$ cat src/rtl/mem_port_arbiter.sv
// mem_port_arbiter
//   Shares one single-ported, multi-cycle unified memory between the fetch
//   stage (instruction reads) and the memory stage (data reads/writes).
//   Only one access is outstanding at a time. The data port has fixed
//   priority over fetch because it always belongs to the older instruction.
//   An in-flight fetch can be squashed by flush_fetch: its completion is
//   absorbed and produces no if_valid.
//
// Ports
//   clk, rst        system clock, synchronous active-high reset
//   if_req/if_addr  fetch request and PC
//   flush_fetch     squash the current or pending fetch
//   dm_rd/dm_wr     data read / write request (mutually exclusive)
//   dm_addr/dm_wdata data address and store data
//   if_data/if_valid instruction word and one-cycle completion pulse
//   dm_rdata/dm_valid load data and one-cycle completion pulse
//   stall_fetch     fetch must hold PC and IF/ID
//   stall_mem       memory stage and everything upstream must hold
//   m_addr/m_wdata  memory command address / write data
//   m_rd/m_wr       one-cycle memory read / write command
//   m_busy          memory cannot accept a command this cycle
//   m_done/m_rdata  one-cycle completion pulse and read data from memory
module mem_port_arbiter #(
  parameter int unsigned ADDR_W = 16,
  parameter int unsigned DATA_W = 16
) (
  input  logic              clk,
  input  logic              rst,
  input  logic              if_req,
  input  logic [ADDR_W-1:0] if_addr,
  input  logic              flush_fetch,
  input  logic              dm_rd,
  input  logic              dm_wr,
  input  logic [ADDR_W-1:0] dm_addr,
  input  logic [DATA_W-1:0] dm_wdata,
  output logic [DATA_W-1:0] if_data,
  output logic              if_valid,
  output logic [DATA_W-1:0] dm_rdata,
  output logic              dm_valid,
  output logic              stall_fetch,
  output logic              stall_mem,
  output logic [ADDR_W-1:0] m_addr,
  output logic [DATA_W-1:0] m_wdata,
  output logic              m_rd,
  output logic              m_wr,
  input  logic              m_busy,
  input  logic              m_done,
  input  logic [DATA_W-1:0] m_rdata
);

  typedef enum logic [1:0] {
    S_IDLE   = 2'd0,
    S_BUSY_I = 2'd1,
    S_BUSY_D = 2'd2
  } state_t;

  state_t              r_state;
  logic                r_drop;
  logic [ADDR_W-1:0]   r_cmd_addr;
  logic [DATA_W-1:0]   r_cmd_wdata;
  logic                r_cmd_is_wr;

  logic w_dm_req;
  logic w_issue_d;
  logic w_issue_i;
  logic w_if_done;
  logic w_dm_done;

  // Issue decisions are made combinationally so a command leaves in the
  // same cycle the request is seen in IDLE.
  always_comb begin
    w_dm_req  = dm_rd | dm_wr;
    w_issue_d = (r_state == S_IDLE) && !m_busy && w_dm_req;
    w_issue_i = (r_state == S_IDLE) && !m_busy && !w_dm_req &&
                if_req && !flush_fetch;
    // A flush arriving in the very cycle of m_done still kills the result.
    w_if_done = (r_state == S_BUSY_I) && m_done && !(r_drop || flush_fetch);
    w_dm_done = (r_state == S_BUSY_D) && m_done;
  end

  always_ff @(posedge clk) begin
    if (rst) begin
      r_state     <= S_IDLE;
      r_drop      <= 1'b0;
      r_cmd_addr  <= '0;
      r_cmd_wdata <= '0;
      r_cmd_is_wr <= 1'b0;
    end else begin
      case (r_state)
        S_IDLE: begin
          if (w_issue_d) begin
            r_state     <= S_BUSY_D;
            r_cmd_addr  <= dm_addr;
            r_cmd_wdata <= dm_wr ? dm_wdata : '0;
            r_cmd_is_wr <= dm_wr;
          end else if (w_issue_i) begin
            r_state     <= S_BUSY_I;
            r_drop      <= 1'b0;
            r_cmd_addr  <= if_addr;
            r_cmd_wdata <= '0;
            r_cmd_is_wr <= 1'b0;
          end
        end
        S_BUSY_I: begin
          if (flush_fetch) begin
            r_drop <= 1'b1;
          end
          if (m_done) begin
            r_state <= S_IDLE;
          end
        end
        S_BUSY_D: begin
          if (m_done) begin
            r_state <= S_IDLE;
          end
        end
        default: begin
          r_state <= S_IDLE;
        end
      endcase
    end
  end

  // Outputs are forced to zero while reset is held so the pipeline and the
  // memory see no stalls and no commands during reset.
  always_comb begin
    if_data     = '0;
    if_valid    = 1'b0;
    dm_rdata    = '0;
    dm_valid    = 1'b0;
    stall_fetch = 1'b0;
    stall_mem   = 1'b0;
    m_addr      = '0;
    m_wdata     = '0;
    m_rd        = 1'b0;
    m_wr        = 1'b0;
    if (!rst) begin
      if (w_issue_d) begin
        m_rd    = dm_rd;
        m_wr    = dm_wr;
        m_addr  = dm_addr;
        m_wdata = dm_wr ? dm_wdata : '0;
      end else if (w_issue_i) begin
        m_rd    = 1'b1;
        m_addr  = if_addr;
      end else if (r_state != S_IDLE) begin
        m_addr  = r_cmd_addr;
        m_wdata = r_cmd_wdata;
      end

      if_valid = w_if_done;
      if_data  = w_if_done ? m_rdata : '0;
      dm_valid = w_dm_done;
      dm_rdata = (w_dm_done && !r_cmd_is_wr) ? m_rdata : '0;

      stall_mem   = w_dm_req && !w_dm_done;
      stall_fetch = (if_req && !w_if_done) || (w_dm_req && !w_dm_done);
    end
  end

endmodule

$ cat config.mk
export PLATFORM = ihp-sg13g2
export DESIGN_NAME = mem_port_arbiter
export DESIGN_NICKNAME = d
export VERILOG_FILES = /design/src/rtl/mem_port_arbiter.sv
export SDC_FILE = /design/constraint.sdc
export NUM_CORES = 1
export LEC_CHECK = 0
export ABC_AREA = 1
export BUFFER_PORTS_ARGS = -buffer_cell sg13g2_buf_2
export CAP_MARGIN = 10
export CORE_ASPECT_RATIO = 2
export CORE_MARGIN = 18
export CORE_UTILIZATION = 35
export DETAILED_ROUTE_END_ITERATION = 10
export SLEW_MARGIN = 0
export SYNTH_ARGS = -nofsm -noshare
export SYNTH_HDL_FRONTEND = slang
export SYNTH_SLANG_ARGS = --single-unit
export TNS_END_PERCENT = 20
$ cat constraint.sdc
create_clock -name clk -period 1.2 [get_ports clk]
set_input_delay 0.12 -clock clk [delete_from_list [all_inputs] [get_ports clk]]
set_output_delay 0.12 -clock clk [all_outputs]
set_load 0.01 [all_outputs]
# Word-level counts from Yosys, hierarchy flattened
# Index checks and enable logic that the tools add are counted.
classes:
  muxes: 35
  bitwise: 1
  eq_ne: 7
  reduce_logical: 28
ops:
  columns: ["operator", "count"]
  rows:
  - ["$mux W16", 17]
  - ["$mux W1", 13]
  - ["$logic_and A1 B1 Y1", 11]
  - ["$logic_not A1 Y1", 7]
  - ["$mux W2", 3]
  - ["$ne A2 B2 Y1 const B", 3]
  - ["$reduce_bool A2 Y1", 3]
  - ["$pmux W2 S2", 1]
  - ["$reduce_and A2 Y1", 2]
  - ["$reduce_and A4 Y1", 1]
  - ["$ne A3 B3 Y1 const B", 1]
  - ["$eq A2 B1 Y1 const B", 1]
  - ["$eq A2 B2 Y1 const B", 1]
  - ["$logic_not A2 Y1", 1]
  - ["$logic_or A1 B1 Y1", 2]
  - ["$ne A2 B1 Y1 const B", 1]
  - ["$pmux W1 S2", 1]
  - ["$reduce_or A2 Y1", 1]
  - ["$or A1 B1 Y1", 1]
totals:
  output_inout_bits: 70
  regBits: 36
  wordCells: 76
  inputBits: 72

# Longest topological paths before layout
# Gate-level depths: netlist of the first run.
logic_depth:
  ltp_word: 8
  depth_mapped: 9
  depth_no_buf: 8

# Worst setup path after synthesis of the first run
# Ideal clock, no wire load.
synth_path:
  path_type: "register -> output"
  from: "register r_state[0]"
  to: "output dm_rdata[10]"
  path_buffers: 1
  t_arrival_ps: 872
  path_slack_ps: 208
  required_ps: 1080
  stages_incl_launch_ff: 6
  cell_sequence: "dfrbpq_1 nand2b_1 nor3_1 nand2b_2 buf_2 nor2_1"
synth_via:
  elab_chain_cells: 5
synth_rtl:
  columns: ["element", "line", "rtl"]
  rows:
  - ["from (decl)", "57", "state_t r_state;"]
  - ["from (signal assigned)", "83", "r_state <= S_IDLE;"]
  - ["from (signal assigned)", "92", "r_state <= S_BUSY_D;"]
  - ["from (signal assigned)", "97", "r_state <= S_BUSY_I;"]
  - ["$eq A2 B2 Y1", "78", "w_dm_done = (r_state == S_BUSY_D) && m_done;"]
  - ["$logic_and A1 B1 Y1", "78", null]
  - ["$logic_and A1 B1 Y1", "154", "dm_rdata = (w_dm_done && !r_cmd_is_wr) ? m_rdata : '0;"]
  - ["$mux W16", "154", null]
  - ["$mux W16", "137", "if (!rst) begin"]
  - ["to (decl)", "38", "output logic [DATA_W-1:0] dm_rdata,"]
# No other way between the ends.

# Worst setup path in the final report of the first run
layout_path:
  from: "register r_state[0]"
  to: "output m_addr[14]"
layout_via:
  elab_chain_cells: 8
layout_rtl:
  columns: ["element", "line", "rtl"]
  rows:
  - ["$logic_not A2 Y1", "73, 74", null]
  - ["$logic_and A1 B1 Y1", "73, 74", null]
  - ["$logic_and A1 B1 Y1 (2 in a row)", "74", "w_issue_i = (r_state == S_IDLE) && !m_busy && !w_dm_req &&"]
  - ["$logic_and A1 B1 Y1", "75", "if_req && !flush_fetch;"]
  - ["$mux W16", "143", "end else if (w_issue_i) begin"]
  - ["$mux W16 *", "138", "if (w_issue_d) begin"]
  - ["$mux W16 *", "137", null]
  - ["to (decl)", "42", "output logic [ADDR_W-1:0] m_addr,"]
# Mark *: on every way between the ends. The rest lies on a longest branch, timed or not.

==> impl_summary.log, run 1 <==
INFO  metric leakagePower = 382.7 nW
INFO  metric holdWs = around 130 ps
INFO  metric final_hold_viol_count = 0
INFO  metric synth.distinct_cells = 23
INFO  metric ios = between 100 and 150
INFO  metric root_buffer = buf_8
INFO  metric die_area = 0.02232 mm^2
INFO  metric vdd.ir_drop.worst = 6.005 mV
INFO  metric io_buffer_count = 141
INFO  metric timing.max_cap.violations = 0
INFO  metric chip_height = 194.0 um
INFO  metric power.switching = 0.6247 mW
INFO  metric synth.ff_latch_count = 36
INFO  metric grt_remaining_overflow = 0
INFO  metric ctsLongestPathBuffers = 2
INFO  metric regArea = 0.001767 mm^2
INFO  metric worst_setup_path_start_kind = register
INFO  metric post_cts_hold_buffer_count = 0
INFO  metric via_count = 2700
INFO  metric post-route-min-period = approximately 1200 ps
INFO  metric timing.final.ws_setup = -7.700 ps
INFO  metric worstSetupPathType = reg2out
INFO  metric power_frac_comb = 16.2%
INFO  metric hold_path_class = in2reg
INFO  metric wire_per_inst = 22.86 um
INFO  metric power.clock.fraction = 28.5%
INFO  metric area.growth.synth_to_final = 52.55%
INFO  metric postSynth.topFlopCell = dfrbpq_1
INFO  metric slew-limit-headroom = 91.77%
INFO  metric initial_utilization = 35.83%
INFO  metric ant_nets = 0
INFO  metric power.share.switching = between 10% and 20%
INFO  metric crit_share_post_route = 100.6%
INFO  metric cts_buffers = 9
INFO  metric fin_skew = 2.717 ps
INFO  metric n_tap_cell = 0
INFO  metric syn_avg_cell_area = 13.88 um^2
INFO  metric drt_pre_antenna_iters = 4
INFO  metric fin_util = 54.66%
INFO  metric antenna_violations_before_repair = 0
INFO  metric core_region_area = 0.01220 mm^2
INFO  metric grt_max_degree = 9
INFO  metric fillCellCount = 731
INFO  metric clk_latency = between 150 and 200 ps
INFO  metric final_layout_size_suffix_gt1_share = 47.81%
INFO  metric multi_input_comb_area = 0.002288 mm^2
INFO  metric p_per_area = 469.5 mW/mm^2
INFO  metric pwr-share-seq = 55.3%
INFO  metric syn-instance-count = 315
INFO  metric layout.cells.most_common = buf_2
INFO  metric gp_routability_congestion = 0.5857
INFO  metric timing.critical_path.required = 1080 ps
INFO  metric cp.arrival = 1090 ps
INFO  metric antenna_cells = 0
INFO  metric failing_checks = setup timing
INFO  metric total_power = 3.130 mW
INFO  metric clk_pin_slew_worst_paths = 30 ps
INFO  metric fmaxAchievable = 828.0 MHz
INFO  metric grt_first_pass_wirelength = 18690 um
INFO  metric tritoncts_num_sinks = 36
INFO  metric grt_use_total = 7.728%
INFO  metric reg2reg_slack = 30 ps
INFO  metric drv_slew = 0
INFO  metric first_global_vias = 2770
INFO  metric drtIter0Drc = 136
INFO  metric die_w = 115.0 um
INFO  metric route.detailed.vias_per_inst = 4.927
INFO  metric detail_route.drc_violations = 0
INFO  metric dp_hpwl = 10630 um
INFO  metric synth_area = between 0.004 and 0.005 mm^2
INFO  metric synth.yosys.seq_area_share = 40.35%
INFO  metric run_status = finished, violations left
INFO  metric placementRows = 41
INFO  metric yosysWarningCount = 1
INFO  metric finalWirelength = approximately 13000 um
INFO  metric setup_repair_after_global_routing_missed_its_margin = true
INFO  metric setup_violations = 2
INFO  metric cell_internal_pwr = 2.505 mW
INFO  metric clock_tree_from_tritoncts = done
INFO  metric worstSetupEndpointType = primary output
INFO  metric fanout_violations = 0
INFO  metric path_max_fanout = 8
INFO  metric top_library_cells_by_usage_in_the_layout_fill_and_taps_aside = 148 x buf_2, 51 x nand2_1, 42 x buf_1, 36 x tiehi
INFO  metric htree_num_levels = 3
INFO  metric num-nets-final = 618
INFO  metric worst_slew_pin_tran = 206.4 ps
==> power groups by stage <==
| stage | Sequential, mW | Combinational [mW] | Clock, mW |
|---|---|---|---|
| after global placement | 1.74 | 0.449 | 0 |
| after floorplan | 1.74 | 0.256 | 0 |
| after CTS | 1.73 | 0.484 | 0.913 |
| after detailed placement | 1.74 | 0.458 | 0 |
| final | 1.73 | 0.506 | 0.892 |
| after global routing | 1.74 | 0.559 | 0.963 |
==> kinds of logic after synthesis <==
| kind of cell | synth area share (%) |
|---|---|
| and+or+nand+nor | 28.31 |
| buffers and inverters | 8.677 |
| DFF | 40.35 |
| xor gates and xnor gates | 0.3321 |
| other | 0.1661 |
| AOI/OAI and AO/OA | 22.16 |
==> layer usage <==
metal   vias to the layer above  track usage (%)  wire length, um  share of wire, %
Metal1                     1487                -                -                 -
Metal2                     1166            21.68             7254                58
Metal3                       47            10.37             5014                40
Metal4                        0                0              260               2.1
Metal5                        -                0                0                 0
==> synth_stat cells, drive strengths merged, types with 2 or more instances <==
cell | n | area, um^2
nor3 | 3 | 27.22
nor2 | 48 | 373.8
nand2 | 82 | 704.0
buf | 20 | 223.2
a221oi | 4 | 58.06
nand4 | 2 | 21.77
nand2b | 4 | 47.17
a22oi | 12 | 130.2
nand3 | 3 | 27.22
nor2b | 4 | 36.29
dfrbpq | 36 | 1764
inv | 27 | 156.0
a21oi | 68 | 780.2
==> state kept, by name (all words and copies together), names as in the netlist <==
signal and cells:
r_state 2, r_drop 1, r_cmd_addr 16, r_cmd_wdata 16
r_cmd_is_wr 1
==> per-stage QoR <==
step	TNS (ps)	instance area (um^2)	worst slack, ps	std cells
3_3_place_gp	0	6078	22.39	516
2_1_floorplan	0	4625	208.4	350
5_1_grt	-3206	6668	-93.08	548
6_report	-10.28	6668	-7.700	548
3_5_place_dp	-19.15	6078	-11.67	516
4_1_cts	-295.2	6503	-26.76	545
==> critical path, cell delays in order, from the launching register on <==
cell      delay [ps]
dfrbpq_2         190
nor2_2            70
nand2b_2          90
nor2_2            90
buf_8            100
buf_8             80
a22oi_1           90
a21oi_2           90
buf_2            100
==> final timing paths <==
check	endpoint	cells after the start	startpoint
worst min register to register	r_cmd_wdata[0]	2	r_cmd_wdata[0]
worst max-delay path	m_addr[14]	8	r_state[0]
worst min-delay path	r_drop	2	rst
worst max register to register	r_cmd_addr[15]	11	r_state[0]
==> repair_timing <==
action	4_1_cts	5_1_grt
setup endpoints to repair	55	62
setup buffers	16	4
gates resized for setup	18	27
pin swaps	12	12
==> final cells by class <==
cell class	instances	area share [%]
clock buffer	9	3.184
clock inverter	4	0.3265
inverter	27	2.422
multi-input combinational	231	34.31
sequential	36	26.50
tie	36	3.918
timing repair buffer	205	29.33
(Power assumes the default switching activity.)
==> run 2: changes to the inputs <==
BUFFER_PORTS_ARGS = -buffer_cell sg13g2_buf_4   (was -buffer_cell sg13g2_buf_2)
MAX_ROUTING_LAYER = Metal4   (was default)
==> impl_summary.log, run 2 (same netlist as run 1, synthesis figures left out) <==
INFO  metric detailroute.wirelength.metal4 = 144 um (-45%)
INFO  metric fmaxAchievable = 805.5 MHz (-2.7%)
INFO  metric worst_slew_pin_tran = 243.5 ps (+37.02 ps)
INFO  metric worstReg2RegEnd = r_cmd_addr[11]
INFO  metric drt_pre_antenna_iters = 4 (unchanged)
INFO  metric first_global_vias = 2817 (+1.7%)
INFO  metric antenna_violations_before_repair = 0 (unchanged)
INFO  metric finalInstanceArea = 0.007666 mm^2 (+15%)
INFO  metric cp.arrival = 1120 ps (+30 ps)
INFO  metric worstSetupEndpointType = primary output
INFO  metric post-route-min-period = 1241 ps (+33.77 ps)
INFO  metric clk_latency = 170 ps (about the same)
INFO  metric tritoncts_num_sinks = 36 (unchanged)
INFO  metric ios = 142 (unchanged)
INFO  metric detail_route.drc_violations = 0 (unchanged)
INFO  metric die_w = 115.0 um (unchanged)
INFO  metric timing.final.ws_setup = -41.47 ps (-33.77 ps)
INFO  metric post_cts_hold_buffer_count = 0 (unchanged)
INFO  metric worstSetupPathType = reg2out
INFO  metric htree_num_levels = 3 (unchanged)
INFO  metric drtIter0Drc = 127 (-6.6%)
INFO  metric placementRows = 41 (unchanged)
INFO  metric cp_capture_point = m_addr[11]
INFO  metric layout.cells.most_common = buf_4
INFO  metric failing_checks = setup timing
INFO  metric n_tap_cell = 0 (unchanged)
INFO  metric finalWirelength = 13760 um (+9.8%)
INFO  metric fillCellCount = 662 (-9.4%)
INFO  metric dp_area = 0.006800 mm^2 (+12%)
INFO  metric clock_tree_from_tritoncts = done
INFO  metric initial_utilization = 35.83% (unchanged)
INFO  metric cts_buffers = 9 (unchanged)
INFO  metric via_count = 2767 (+2.5%)
INFO  metric num-nets-final = 612 (-0.97%)
INFO  metric area.growth.synth_to_final = 75.38%
INFO  metric r2r-start = r_state[1]
INFO  metric setup_repair_after_global_routing_missed_its_margin = true
INFO  metric timing.reg2reg.worst_path_depth = 10 (-1)
INFO  metric route.detailed.vias_per_inst = 5.105 (+3.6%)
INFO  metric io_buffer_count = 141 (unchanged)
INFO  metric timing.max_cap.violations = 0 (unchanged)
INFO  metric vdd.ir_drop.worst = 4.652 mV (-23%)
INFO  metric worst_setup_path_start_kind = register
INFO  metric fin_util = 62.83% (+8.2 points)
INFO  metric clk_pin_slew_worst_paths = 30 ps (about the same)
INFO  metric route.layer.metal2.wl = 8331 um (+15%)
INFO  metric ctsLongestPathBuffers = 2 (unchanged)
INFO  metric p_per_area = 426.7 mW/mm^2 (-9.1%)
INFO  metric hold_path_class = in2reg
INFO  metric reg_top3 = r_cmd_addr: 16 flops, r_cmd_wdata: 16 flops, r_state: 2 flops
INFO  metric timing.critical_path.required = 1080 ps (about the same)
INFO  metric reg2reg_slack = 70 ps (+40 ps)
INFO  metric grt_max_degree = 9 (unchanged)
INFO  metric run_status = finished, violations left
INFO  metric top_library_cells_by_usage_in_the_layout_fill_and_taps_aside = 139 x buf_4, 49 x a21oi_2, 44 x nand2_2, 38 x nand2_1, 38 x nor2_1
INFO  metric path_max_fanout = 8 (unchanged)
INFO  metric gp_routability_congestion = 0.7231 (+23%)
INFO  metric root_buffer = buf_8
INFO  metric grt_remaining_overflow = 0 (unchanged)
INFO  metric crit_share_post_route = 103.5% (+2.8 points)
INFO  metric die_area = 0.02232 mm^2 (unchanged)
INFO  metric grt_first_pass_wirelength = 19680 um (+5.3%)
INFO  metric setup_violations = 24 (+22)
INFO  metric total_power = 3.271 mW (+4.5%)
INFO  metric fanout_violations = 0 (unchanged)
INFO  metric worst_hold_startpoint = dm_wdata[5]
INFO  metric final_layout_size_suffix_gt1_share = 53.51% (+5.7 points)
INFO  metric slew-limit-headroom = 90.29% (-1.5 points)
INFO  metric wire_per_inst = 25.38 um (+11%)
INFO  metric routed_length_on_metal3 = 5281 um (+5.3%)
INFO  metric fin_skew = 1.128 ps (-1.590 ps)
INFO  metric antenna_cells = 0 (unchanged)
INFO  metric dp_hpwl = 11400 um (+7.2%)
INFO  metric core_region_area = 0.01220 mm^2 (unchanged)
INFO  metric drv_slew = 0 (unchanged)
INFO  metric leakagePower = 353.1 nW (-7.7%)
INFO  metric chip_height = 194.0 um (unchanged)
INFO  metric ant_nets = 0 (unchanged)
INFO  metric final_hold_viol_count = 0 (unchanged)
INFO  metric critPathLaunch = r_state[1]
INFO  metric grt_use_total = 11.37% (+3.6 points)
-- run 2: cell types whose count changed in the layout (fill, tap and decap cells not counted), moves of 6 or more --
cell     previous run  this run
buf_2             148        10
buf_8              19        25
buf_4               5       139
a21oi_1            33        19
nand2_2            31        44
nand2_1            51        38
buf_1              42        31
a21oi_2            35        49
-- run 2: how the worst min path moves through the flow --
stage	to	slack, ps	cells after the start
finish	r_cmd_wdata[5]	130	3
global placement	r_cmd_wdata[6]	290	2
CTS	r_cmd_wdata[0]	120	3
floorplan	r_drop	240	2
global route	r_cmd_wdata[5]	110	3
detailed placement	r_cmd_wdata[8]	290	2
-- run 2: worst max-delay path, stage by stage, from the launching register on --
cell	delay, ps
dfrbpq_2	190
nor2_2	70
nand2b_2	90
nor2_2	90
buf_8	110
buf_16	80
a22oi_1	100
a21oi_2	130
buf_8	100
-- run 2: where the power goes --
group | total [mW] | switching [mW] | internal (mW)
Combinational | 0.646 | 0.294 | 0.353
Sequential | 1.73 | 0.0259 | 1.71
Clock | 0.893 | 0.333 | 0.559
-- run 2: routing by layer --
layer   track usage [%]  part of all wire, %  vias up
Metal5                -                    0        -
Metal4          0.04168                  1.0        0
Metal3            10.67                   38       36
Metal2            23.57                   61     1257
Metal1                -                    -     1474
-- run 2: final cells by class --
cell class	instances	area (um^2)	area share, %
clock buffer	9	212.3	2.769
timing repair buffer	199	2847	37.14
clock inverter	4	21.77	0.2840
multi-input combinational	231	2400	31.31
sequential	36	1767	23.05
inverter	27	156.0	2.035
tie	36	261.3	3.408
-- run 2: repair_timing --
item	in CTS	in global routing
gates resized for setup	33	54
pin swaps	13	12
setup buffers	14	5
setup endpoints to repair	59	85
cloned	0	0
-- run 2: per-stage QoR --
| step | TNS (ps) | hold slack, ps | instances | setup WS (ps) |
|---|---|---|---|---|
| floorplan | 0 | 241.1 | 350 | 208.4 |
| detailed placement | -53.84 | 287.1 | 514 | -53.84 |
| CTS | -731.9 | 122.3 | 540 | -48.23 |
| global route | -4716 | 112.4 | 542 | -117.8 |
| global placement | -41.86 | 286.8 | 514 | -41.86 |
| finish | -504.0 | 134.0 | 542 | -41.47 |
==> run 3: changes to the inputs <==
BUFFER_PORTS_ARGS = -buffer_cell sg13g2_buf_2   (was -buffer_cell sg13g2_buf_4)
==> impl_summary.log, run 3 (same netlist as run 1, synthesis figures left out) <==
INFO  metric run_status = finished, violations left
INFO  metric failing_checks = setup timing
INFO  metric drt_pre_antenna_iters = 4 (unchanged)
INFO  metric cp.arrival = 1100 ps (-20 ps)
INFO  metric fanout_violations = 0 (unchanged)
INFO  metric placementRows = 41 (unchanged)
INFO  metric ctsLongestPathBuffers = 2 (unchanged)
INFO  metric via_count = 2685 (-3.0%)
INFO  metric initial_utilization = 35.83% (unchanged)
INFO  metric area.growth.synth_to_final = 52.26%
INFO  metric leakagePower = 382.4 nW (+8.3%)
INFO  metric finalWirelength = 12560 um (-8.7%)
INFO  metric finalInstanceArea = 0.006655 mm^2 (-13%)
INFO  metric fmaxAchievable = 822.6 MHz (+2.1%)
INFO  metric chip_height = 194.0 um (unchanged)
INFO  metric n_tap_cell = 0 (unchanged)
INFO  metric timing.critical_path.required = 1080 ps (about the same)
INFO  metric p_per_area = 470.5 mW/mm^2 (+10%)
INFO  metric setup_violations = 7 (-71%)
INFO  metric htree_num_levels = 3 (unchanged)
INFO  metric fin_util = 54.55% (-8.3 points)
INFO  metric io_buffer_count = 141 (unchanged)
INFO  metric dp_hpwl = 10630 um (-6.7%)
INFO  metric layout.cells.most_common = buf_2
INFO  metric path_max_fanout = 5 (-3)
INFO  metric final_layout_size_suffix_gt1_share = 47.45% (-6.1 points)
INFO  metric worstSetupEndpointType = primary output
INFO  metric detailroute.wirelength.metal4 = 202 um (+40%)
INFO  metric reg_top3 = r_cmd_addr: 16 flops, r_cmd_wdata: 16 flops, r_state: 2 flops
INFO  metric post_cts_hold_buffer_count = 0 (unchanged)
INFO  metric fin_cells = 548 (+1.1%)
INFO  metric setup_repair_after_global_routing_missed_its_margin = true
INFO  metric route.detailed.vias_per_inst = 4.900 (-4.0%)
INFO  metric gp_routability_congestion = 0.7368 (+1.9%)
INFO  metric final_hold_viol_count = 0 (unchanged)
INFO  metric num-nets-final = 618 (+0.98%)
INFO  metric die_area = 0.02232 mm^2 (unchanged)
INFO  metric root_buffer = buf_8
INFO  metric ant_nets = 0 (unchanged)
INFO  metric wire_per_inst = 22.91 um (-9.7%)
INFO  metric post-route-min-period = 1216 ps (-25.84 ps)
INFO  metric core_region_area = 0.01220 mm^2 (unchanged)
INFO  metric worstSetupPathType = reg2out
INFO  metric crit_share_post_route = 101.3% (-2.2 points)
INFO  metric ios = 142 (unchanged)
INFO  metric hold_path_class = in2reg
INFO  metric worst_setup_path_start_kind = register
INFO  metric detail_route.drc_violations = 0 (unchanged)
INFO  metric clk_pin_slew_worst_paths = 30 ps (about the same)
INFO  metric drv_slew = 0 (unchanged)
INFO  metric drtIter0Drc = 147 (+16%)
INFO  metric clock_tree_from_tritoncts = done
INFO  metric top_library_cells_by_usage_in_the_layout_fill_and_taps_aside = 149 x buf_2, 51 x nand2_1, 42 x buf_1, 36 x nor2_1, 36 x tiehi
INFO  metric fillCellCount = 736 (+11%)
INFO  metric timing.final.ws_setup = -15.63 ps (+25.84 ps)
INFO  metric first_global_vias = 2805 (-0.43%)
INFO  metric worst_slew_pin_tran = 207.6 ps (-35.86 ps)
INFO  metric route.layer.metal2.wl = 7303 um (-12%)
INFO  metric grt_first_pass_wirelength = 18730 um (-4.8%)
INFO  metric grt_use_total = 10.62% (-0.75 points)
INFO  metric timing.max_cap.violations = 0 (unchanged)
INFO  metric antenna_cells = 0 (unchanged)
INFO  metric routed_length_on_metal3 = 5051 um (-4.4%)
INFO  metric tritoncts_num_sinks = 36 (unchanged)
INFO  metric cts_buffers = 9 (unchanged)
INFO  metric fin_skew = 2.469 ps (+1.341 ps)
INFO  metric post-place-cells = 516 (+0.39%)
INFO  metric grt_max_degree = 9 (unchanged)
INFO  metric antenna_violations_before_repair = 0 (unchanged)
INFO  metric die_w = 115.0 um (unchanged)
INFO  metric clk_latency = 170 ps (about the same)
INFO  metric slew-limit-headroom = 91.72% (+1.4 points)
INFO  metric vdd.ir_drop.worst = 6.035 mV (+30%)
INFO  metric dp_area = 0.006078 mm^2 (-11%)
INFO  metric grt_remaining_overflow = 0 (unchanged)
INFO  metric holdWs = 134.7 ps (+0.7120 ps)
-- run 3: cell types whose count changed in the layout (fill, tap and decap cells not counted), sizes merged --
| cell | before | now |
|---|---|---|
| buf | 208 | 214 |
-- run 3: power by group --
part,switching (mW),internal (mW),total (mW)
clock network,0.334,0.559,0.894
logic,0.267,0.239,0.506
registers,0.0256,1.71,1.73
-- run 3: final cells by class --
| class | instances | area, um^2 | share of cell area [%] |
|---|---|---|---|
| clock buffers | 9 | 212.3 | 3.190 |
| clock inverters | 4 | 21.77 | 0.3272 |
| inverters | 27 | 161.5 | 2.426 |
| multi-input cells | 231 | 2281 | 34.27 |
| flip-flops and latches | 36 | 1767 | 26.55 |
| tie cells | 36 | 261.3 | 3.926 |
| repair buffers | 205 | 1950 | 29.31 |
-- run 3: final timing paths --
path | startpoint | endpoint | slack (ps) | cells past startpoint
setup / recovery | r_state[0] | m_addr[3] | -20 | 9
hold / removal | rst | r_drop | 130 | 2
setup reg to reg | r_state[0] | r_cmd_addr[15] | 30 | 11
hold reg to reg | r_cmd_wdata[0] | r_cmd_wdata[0] | 300 | 2
-- run 3: timing repair --
item / CTS / global route
setup buffers: 16 / 4
setup endpoints to repair: 55 / 63
resized for setup: 18 / 24
pin swaps: 12 / 12
-- run 3: stage by stage --
| stage | TNS (ps) | worst slack (ps) | total power [mW] |
|---|---|---|---|
| floorplan | 0 | 208.4 | 1.995 |
| global placement | 0 | 22.39 | 2.193 |
| detailed placement | -19.15 | -11.67 | 2.202 |
| CTS | -295.2 | -26.76 | 3.128 |
| global route | -3352 | -92.45 | 3.254 |
| finish | -65.30 | -15.63 | 3.131 |
-- run 3: layer usage --
metal	track usage (%)	share of wire (%)
Metal2	21.28	58
Metal3	10.58	40
Metal4	0	1.6
Metal5	-	0
-- run 3: worst max-delay path, cell delays in order, from the launching register on --
cell and delay (ps):
dfrbpq_2 190, nor2_2 70, nand2b_2 90, inv_2 50, nand2_2 80, buf_2 130, nor2b_1 90, a221oi_1 50
nor2_1 70, buf_2 100
